--- src/rtl/compare_pipe.sv ---
// Two-stage pipelined compare unit: integer EQ/NE/LT/GE/LTU/GEU and single-precision FEQ/FLT/FLE.
// Stage 1 holds the subtract and float classification, stage 2 holds result/nv behind a valid/ready handshake.
module compare_pipe #(
   parameter int XLEN = 64,
   parameter int FLEN = 32,
   parameter int EXPW = 8
) (
   input  logic            clk,
   input  logic            reset,
   input  logic            in_valid,
   output logic            in_ready,
   input  logic [3:0]      op,
   input  logic [XLEN-1:0] a,
   input  logic [XLEN-1:0] b,
   output logic            out_valid,
   input  logic            out_ready,
   output logic            result,
   output logic            nv,
   output logic            nv_sticky,
   input  logic            flags_clr
);

   localparam int MANW = FLEN - 1 - EXPW;
   localparam logic [FLEN-1:0] CANON_NAN = {1'b0, {EXPW{1'b1}}, 1'b1, {(MANW-1){1'b0}}};

   typedef enum logic [3:0] {
      OP_EQ  = 4'd0,
      OP_NE  = 4'd1,
      OP_LT  = 4'd2,
      OP_GE  = 4'd3,
      OP_LTU = 4'd4,
      OP_GEU = 4'd5,
      OP_FEQ = 4'd6,
      OP_FLT = 4'd7,
      OP_FLE = 4'd8
   } op_e;

   typedef struct packed {
      logic nan;
      logic snan;
      logic zero;
      logic sign;
   } fclass_t;

   function automatic fclass_t classify(input logic [FLEN-1:0] f);
      fclass_t c;
      c.nan  = (&f[FLEN-2 -: EXPW]) && (|f[MANW-1:0]);
      c.snan = c.nan && !f[MANW-1];
      c.zero = ~|f[FLEN-2:0];
      c.sign = f[FLEN-1];
      return c;
   endfunction

   // Upper bits that are not all ones mean the operand is not a properly boxed single.
   logic a_boxed, b_boxed;
   if (XLEN > FLEN) begin : g_box
      assign a_boxed = &a[XLEN-1:FLEN];
      assign b_boxed = &b[XLEN-1:FLEN];
   end else begin : g_nobox
      assign a_boxed = 1'b1;
      assign b_boxed = 1'b1;
   end

   logic            s1_valid_q, s1_valid_d;
   logic [3:0]      op_q, op_d;
   logic [XLEN:0]   diff_q, diff_d;
   logic            a_sign_q, a_sign_d, b_sign_q, b_sign_d;
   logic [FLEN-2:0] fa_mag_q, fa_mag_d, fb_mag_q, fb_mag_d;
   fclass_t         fa_cls_q, fa_cls_d, fb_cls_q, fb_cls_d;

   logic            s2_valid_q, s2_valid_d;
   logic            result_q, result_d;
   logic            nv_q, nv_d;
   logic            nv_sticky_q, nv_sticky_d;

   logic            s1_adv, s2_adv;
   logic [FLEN-1:0] fa, fb;
   logic            int_eq, int_lt, int_ltu;
   logic            any_nan, any_snan, both_zero, f_eq, f_lt;
   logic            cmp_result, cmp_nv;

   // Stage-2 outcome from the registered stage-1 fields.
   always_comb begin
      int_eq    = (diff_q[XLEN-1:0] == '0);
      int_ltu   = diff_q[XLEN];
      int_lt    = (a_sign_q != b_sign_q) ? a_sign_q : diff_q[XLEN-1];
      any_nan   = fa_cls_q.nan  || fb_cls_q.nan;
      any_snan  = fa_cls_q.snan || fb_cls_q.snan;
      both_zero = fa_cls_q.zero && fb_cls_q.zero;
      f_eq      = both_zero || ((fa_cls_q.sign == fb_cls_q.sign) && (fa_mag_q == fb_mag_q));
      if (fa_cls_q.sign != fb_cls_q.sign) begin
         f_lt = fa_cls_q.sign && !both_zero;
      end else if (!fa_cls_q.sign) begin
         f_lt = fa_mag_q < fb_mag_q;
      end else begin
         f_lt = fa_mag_q > fb_mag_q;
      end
      cmp_result = 1'b0;
      cmp_nv     = 1'b0;
      case (op_q)
         OP_EQ:  cmp_result = int_eq;
         OP_NE:  cmp_result = !int_eq;
         OP_LT:  cmp_result = int_lt;
         OP_GE:  cmp_result = !int_lt;
         OP_LTU: cmp_result = int_ltu;
         OP_GEU: cmp_result = !int_ltu;
         OP_FEQ: begin
            cmp_result = !any_nan && f_eq;
            cmp_nv     = any_snan;
         end
         OP_FLT: begin
            cmp_result = !any_nan && f_lt;
            cmp_nv     = any_nan;
         end
         OP_FLE: begin
            cmp_result = !any_nan && (f_lt || f_eq);
            cmp_nv     = any_nan;
         end
         default: begin
            cmp_result = 1'b0;
            cmp_nv     = 1'b0;
         end
      endcase
   end

   always_comb begin
      fa = a_boxed ? a[FLEN-1:0] : CANON_NAN;
      fb = b_boxed ? b[FLEN-1:0] : CANON_NAN;

      s2_adv = !s2_valid_q || out_ready;
      s1_adv = !s1_valid_q || s2_adv;

      s1_valid_d = s1_valid_q;
      op_d       = op_q;
      diff_d     = diff_q;
      a_sign_d   = a_sign_q;
      b_sign_d   = b_sign_q;
      fa_mag_d   = fa_mag_q;
      fb_mag_d   = fb_mag_q;
      fa_cls_d   = fa_cls_q;
      fb_cls_d   = fb_cls_q;
      if (s1_adv) begin
         s1_valid_d = in_valid;
      end
      if (s1_adv && in_valid) begin
         op_d     = op;
         diff_d   = {1'b0, a} - {1'b0, b};
         a_sign_d = a[XLEN-1];
         b_sign_d = b[XLEN-1];
         fa_mag_d = fa[FLEN-2:0];
         fb_mag_d = fb[FLEN-2:0];
         fa_cls_d = classify(fa);
         fb_cls_d = classify(fb);
      end

      s2_valid_d = s2_valid_q;
      result_d   = result_q;
      nv_d       = nv_q;
      if (s2_adv) begin
         s2_valid_d = s1_valid_q;
         if (s1_valid_q) begin
            result_d = cmp_result;
            nv_d     = cmp_nv;
         end
      end

      // A flagged result leaving this cycle beats a simultaneous clear.
      nv_sticky_d = nv_sticky_q;
      if (s2_valid_q && out_ready && nv_q) begin
         nv_sticky_d = 1'b1;
      end else if (flags_clr) begin
         nv_sticky_d = 1'b0;
      end
   end

   always_ff @(posedge clk) begin
      if (reset) begin
         s1_valid_q  <= 1'b0;
         op_q        <= '0;
         diff_q      <= '0;
         a_sign_q    <= 1'b0;
         b_sign_q    <= 1'b0;
         fa_mag_q    <= '0;
         fb_mag_q    <= '0;
         fa_cls_q    <= '0;
         fb_cls_q    <= '0;
         s2_valid_q  <= 1'b0;
         result_q    <= 1'b0;
         nv_q        <= 1'b0;
         nv_sticky_q <= 1'b0;
      end else begin
         s1_valid_q  <= s1_valid_d;
         op_q        <= op_d;
         diff_q      <= diff_d;
         a_sign_q    <= a_sign_d;
         b_sign_q    <= b_sign_d;
         fa_mag_q    <= fa_mag_d;
         fb_mag_q    <= fb_mag_d;
         fa_cls_q    <= fa_cls_d;
         fb_cls_q    <= fb_cls_d;
         s2_valid_q  <= s2_valid_d;
         result_q    <= result_d;
         nv_q        <= nv_d;
         nv_sticky_q <= nv_sticky_d;
      end
   end

   assign in_ready  = s1_adv;
   assign out_valid = s2_valid_q;
   assign result    = result_q;
   assign nv        = nv_q;
   assign nv_sticky = nv_sticky_q;

endmodule

--- config.mk ---
export PLATFORM = ihp-sg13g2
export DESIGN_NAME = compare_pipe
export DESIGN_NICKNAME = d
export VERILOG_FILES = /design/src/rtl/compare_pipe.sv
export SDC_FILE = /design/constraint.sdc
export NUM_CORES = 1
export LEC_CHECK = 0
export CORE_MARGIN = 17
export CORE_UTILIZATION = 68
export DETAILED_ROUTE_END_ITERATION = 10
export DONT_BUFFER_PORTS = 1
export PLACE_DENSITY_LB_ADDON = 0.12
export SLEW_MARGIN = 10
export SYNTH_ARGS = -nofsm -noshare
export SYNTH_HDL_FRONTEND = slang
export SYNTH_SLANG_ARGS = --single-unit
--- constraint.sdc ---
create_clock -name clk -period 5.4 [get_ports clk]
set_input_delay 1.08 -clock clk [delete_from_list [all_inputs] [get_ports clk]]
set_output_delay 1.08 -clock clk [all_outputs]
set_load 0.01 [all_outputs]
==> results by group, run 1 <==
Outcome
  – Status: finished with violations
  – Failing checks: max-fanout violations

Layout
  – Core Util, Final: 74.76%
  – Commonest non-fill, non-tap cells in the layout: 226 x nand2_1, 198 x a21oi_1, 167 x nor2_1
  – Ratio of cells with drive above 1 in the final layout: 2.860%
  – Final net count: 1943
  – Commonest non-fill, non-tap cell in the layout: nand2_1
  – P&R area growth vs syn: 6.949%
  – Diodes inserted: 0

Worst setup path
  – Slowest library cell on the worst path: a221oi_1
  – Crit-path cells: nor2b_2 > a221oi_1 > nand4_1 > nand4_1 > a221oi_1 > or4_1 > a21o_1 > a21oi_1 > o21ai_1 > a21o_1 > a21oi_1 > nor4_1 > a21o_1 > a21o_1
  – CP max FO: 7
  – Critical Path RT: 5650 ps
  – Crit path kind: input port to register
  – Worst EP arrival: 3380 ps
  – Crit-path most repeated cell: a21o_1
  – Worst setup SP type: input port
  – CP peak stage delay: 330 ps
  – Worst Setup End Kind: register

Global routing
  – Largest net degree at the start of global routing: 135
  – Remaining Overflow, GRT: 0
  – Gr usage total: 14.19%
  – Number of global-route vias before repair: 11370
  – Antenna violations before repair: 0
  – First-pass GRT wire length: 74800 um

Placement
  – GP Congestion: 0.5724
  – Number of buffers added on ports: 0
  – Post-Place Setup Slack: 1995 ps
  – Detailed placement HPWL: 39160 um

Timing
  – Tmin final: 3128 ps
  – Setup violation total in the final timing report: 0
  – Hold Slack: 290.4 ps
  – RSZ-0062 raised after global routing: no
  – Clock skew: 5.740 ps
  – Setup TNS: 0 ps
  – Worst rel slew slack: 83.87%
  – Max-fanout violation count: 1
  – Slew @ Worst Pin: 404.4 ps
  – Final Cycle Share: 57.92%
  – Final hold vios: 0
  – Slew Limit Fails: 0
  – FMAX: 319.7 MHz
  – Final worst slack: 2272 ps

Drt
  – Vias/cell: 6.610
  – 1st-pass router iterations: 5
  – Number of routed nets with antenna violations: 0
  – Drt initial violations: 861
  – WL Metal4: 3696 um
  – Via count: 12020
  – WL/cell: 26.78 um
  – Metal3 Wirelength: 20180 um
  – DRT Wirelength: 48680 um
  – Residual DRC: 0
  – Wire length on Metal2: 24780 um

Pwr
  – Leakage power: 0.5993 uW
  – IR drop worst, VDD: 3.250 mV
  – PwrDens: 139.7 mW/mm^2

Die
  – Die X-Extent: 212.4 um
  – Die area: 0.04512 sq mm
  – Starting Density: 69.90%
  – Tap cells: 0
  – Die height: 212.4 um
  – Site Rows: 46
  – Placeable Area: 0.03096 sq mm
  – I/O pin cnt: 142

Worst hold path
  – Worst hold path class: register to register

Clock network
  – Clock Sink Count: 146
  – Post-CTS Setup Repair Bufs: 0
  – Clock root buffer: buf_8
  – Resize count post-CTS: 0
  – Worst-skew pair later-pin latency: 370 ps
  – Clock-pin slew on the worst setup and hold paths: 30 ps
  – Htree depth: 5
  – Hold Buf Count CTS: 0
  – CTS tree: done
  – Num CTS Buffers: 49
  – CTS max path bufs: 3

Synth
  – Post-Syn Area: 0.02164 sq mm
  – Synth warnings: 1
  – Syn Area/Cell: 12.39 sq um
  – Seq cells post-synth: 146
  – Synth cell types: 32
  – Cells after Synth: 1747
  – Seq/Total Area, Yosys: 33.05%

Run
  – MaxCap Viol Count: 0
[synthesized netlist by cell type (all sizes together)]
cell	n	area share (%)
a221oi	30	2.0
mux2	2	0.17
xor2	41	2.7
and4	5	0.34
nand2	226	7.6
or4	2	0.13
and3	8	0.47
tiehi	1	0.034
a22oi	19	0.95
or2	13	0.54
nor2	167	5.6
nor4	53	2.7
nand3b	7	0.41
nand3	71	3.0
xnor2	65	4.4
a21oi	198	8.3
nand4	41	2.1
nor2b	76	3.2
inv	76	1.9
a21o	26	1.5
and2	23	0.96
nor3	38	1.6
dfrbpq	146	33
or3	2	0.12
buf	194	7.1
o21ai	123	5.2
nand2b	94	3.9
[power by group]
group          internal [uW]  switching, uW
sequential              1540           26.3
combinational            157            230
clock                    885            396
total                   2580            653
[final cells by class]
class,count,area [sq um]
Clock buffer,49,1504
Clock inverter,14,76.20
Fill cell,1509,7816
Inverter,76,413.7
Multi-Input combinational cell,1330,12530
Sequential cell,146,7152
Tie cell,146,1060
Timing Repair Buffer,57,413.7
[flip-flops by register name (all words and copies together), names as in the netlist]
register / flops
fb_cls_q: 4
fb_mag_q: 31
fa_mag_q: 31
s1_valid_q: 1
b_sign_q: 1
op_q: 4
a_sign_q: 1
diff_q: 65
nv: 1
out_valid: 1
nv_sticky: 1
fa_cls_q: 4
result: 1
[per-layer routing]
layer / share of wire (%) / global-route usage [%] / vias to the layer above
Metal3: 41 / 20.79 / 496
Metal4: 7.6 / 0.9863 / 4
Metal2: 51 / 36.83 / 5569
Metal5: 0.049 / 0 / -
Metal1: - / - / 5948
[worst paths after layout]
kind              depth (start not counted)                         to               startpoint  slack (ps)
setup reg to reg                         12  fb_mag_q[16]$_SDFFE_PP0P_   out_valid$_SDFFE_PP0P_        3220
hold reg to reg                           2    diff_q[39]$_SDFFE_PP0P_  diff_q[39]$_SDFFE_PP0P_         290
hold / removal                            2    diff_q[39]$_SDFFE_PP0P_  diff_q[39]$_SDFFE_PP0P_         290
setup / recovery                         14    diff_q[62]$_SDFFE_PP0P_                     b[0]        2270
[worst max-delay path: cells and delay by family]
| family | cells | cell delay [ps] |
|---|---|---|
| compound gates | 9 | 1440 |
| simple gates | 5 | 860 |
[metrics by stage]
step / cells / area [sq um] / total power [uW]
floorplan: 1892 / 22700 / 1916
global placement: 1755 / 21570 / 1941
detailed placement: 1755 / 21570 / 1952
CTS: 1818 / 23150 / 3232
global route: 1818 / 23150 / 3339
finish: 1818 / 23150 / 3234
[logic make-up (layout without fill, tap and decap cells)]
| family | Yosys count | in the layout | synth area share, % |
|---|---|---|---|
| AO/OA/AOI/OAI | 396 | 396 | 17.95 |
| XOR/XNOR | 106 | 106 | 7.109 |
| buffers and inverters | 270 | 196 | 9.037 |
| flip-flops | 146 | 146 | 33.05 |
| multiplexers | 2 | 2 | 0.1677 |
| other | 1 | 146 | 0.03353 |
| AND/OR/NAND/NOR | 826 | 826 | 32.66 |
Power figures use the tool's default switching activity.
==> inputs of run 2 (changes only) <==
- CORE_UTILIZATION: 68 -> 65
- clock period: 5.4 -> 2.9 ns (I/O delays scaled with it)
==> results by group, run 2 (synthesized netlist as in run 1, its figures left out) <==
Layout
  – Commonest non-fill, non-tap cell in the layout: nand2_1
  – Reg with most FFs: diff_q
  – Commonest non-fill, non-tap cells in the layout: 226 x nand2_1, 198 x a21oi_1, 167 x nor2_1
  – FF/Latch Area: 0.007152 sq mm
  – Max reg flops: 65
  – Final net count: 1946
  – FILL cells: 1669
  – P&R area growth vs syn: 7.067%
  – Biggest regs: diff_q (65), fa_mag_q (31), fb_mag_q (31)
  – Design area: 0.02317 sq mm
  – Area of the multi-input gates: 0.01253 sq mm
  – Diodes inserted: 0
  – Ratio of cells with drive above 1 in the final layout: 2.965%

Worst setup path
  – Crit path launch: b[33]
  – CP peak stage delay: 240 ps
  – Crit-path cells: xnor2_1 > nand3_1 > nor4_1 > nand3_1 > nor4_1 > o21ai_1 > a22oi_1 > nand2_1 > a21oi_1 > o21ai_1 > a21o_1 > a221oi_1 > nor4_1
  – Worst Setup End Kind: register
  – RR Startpoint: fb_mag_q[18]$_SDFFE_PP0P_
  – Crit path kind: input port to register
  – Worst EP arrival: 2780 ps
  – Slowest library cell on the worst path: a22oi_1
  – Crit-path most repeated cell: nor4_1
  – Worst setup SP type: input port
  – CP max FO: 4
  – Critical Path RT: 3140 ps

Timing
  – Setup TNS: 0 ps
  – Slew Limit Fails: 0
  – Slew @ Worst Pin: 450.8 ps
  – FMAX: 393.5 MHz
  – RSZ-0062 raised after global routing: no
  – Clock skew: 6.714 ps
  – Final hold vios: 0
  – Worst rel slew slack: 82.02%
  – Max-fanout violation count: 1
  – Final Cycle Share: 87.64%
  – Tmin final: 2542 ps
  – Setup violation total in the final timing report: 0

Die
  – Placeable Area: 0.03232 sq mm
  – Tap cells: 0
  – Die area: 0.04686 sq mm
  – Starting Density: 66.97%
  – I/O pin cnt: 142
  – Die X-Extent: 216.5 um
  – Die height: 216.5 um
  – Site Rows: 47

Drt
  – Drt initial violations: 886
  – 1st-pass router iterations: 5
  – WL/cell: 26.50 um
  – DRT Wirelength: 48260 um
  – Number of routed nets with antenna violations: 0
  – WL Metal4: 3429 um
  – Wire length on Metal2: 24640 um
  – Vias/cell: 6.467
  – Via count: 11780
  – Residual DRC: 0
  – Highest metal used: Metal5
  – Metal3 Wirelength: 20100 um

Global routing
  – Antenna violations before repair: 0
  – Number of global-route vias before repair: 11310
  – Largest net degree at the start of global routing: 135
  – Gr usage total: 13.46%
  – Remaining Overflow, GRT: 0
  – First-pass GRT wire length: 75460 um

Worst hold path
  – Worst hold path class: input port to register
  – HP Start: reset

Placement
  – Number of buffers added on ports: 0
  – Detailed placement HPWL: 38950 um
  – GP Congestion: 0.6190
  – Cell Area, Placed: 0.02159 sq mm

Clock network
  – Num CTS Buffers: 49
  – Clock-pin slew on the worst setup and hold paths: 30 ps
  – Post-CTS Setup Repair Bufs: 0
  – Resize count post-CTS: 0
  – Worst-skew pair later-pin latency: 370 ps
  – Clock root buffer: buf_8
  – CTS max path bufs: 3
  – CTS tree: done
  – Htree depth: 5
  – Hold Buf Count CTS: 0
  – Clock Sink Count: 146

Pwr
  – PwrDens: 259.3 mW/mm^2
  – Leakage power: 0.6670 uW
  – IR drop worst, VDD: 6.672 mV

Outcome
  – Status: finished with violations
  – Failing checks: max-fanout violations

Run
  – MaxCap Viol Count: 0
run 2: cell count changes in the layout (fill, tap and decap cells not counted), sizes merged:
| cell | before | now |
|---|---|---|
| buf | 106 | 109 |
run 2: final timing paths:
path	depth (start not counted)	end	slack, ps
min reg2reg	2	diff_q[41]$_SDFFE_PP0P_	290
max reg2reg	13	result$_SDFFE_PP0P_	910
max	13	diff_q[45]$_SDFFE_PP0P_	360
min	1	op_q[0]$_SDFFE_PP0P_	280
run 2: report_power, final:
part | switching [uW] | internal (uW)
clock | 730 | 1650
combinational | 428 | 293
sequential | 44.0 | 2860
run 2: critical path: cells and delay by family:
family	cells	cell delay, ps
compound gates	6	1100
xor+xnor	1	120
simple gates	6	990
run 2: layout make-up:
cell class / instances / share of cell area, %
Tie cell: 146 / 4.573
Clock buffer: 49 / 6.491
Timing Repair Buffer: 60 / 1.895
Sequential cell: 146 / 30.86
Clock inverter: 14 / 0.3288
Inverter: 76 / 1.785
Multi-Input combinational cell: 1330 / 54.06
run 2: metrics by stage:
stage | utilization [%] | hold WS, ps | total power (uW) | cells | worst slack [ps]
after floorplan | - | 263.0 | 3568 | 1892 | 362.2
after global placement | 66.81 | 273.6 | 3614 | 1758 | 119.4
after detailed placement | 66.81 | 281.1 | 3633 | 1758 | 40.64
after CTS | 71.70 | 281.6 | 6012 | 1821 | 419.6
after global routing | 71.70 | 273.1 | 6212 | 1821 | 144.2
final | 71.70 | 275.1 | 6009 | 1821 | 358.4
run 2: metal layers:
layer   up-vias  GRT usage (%)
Metal5        -        0.06581
Metal4        8         0.9612
Metal3      507          19.62
Metal2     5315          35.10
Metal1     5947              -
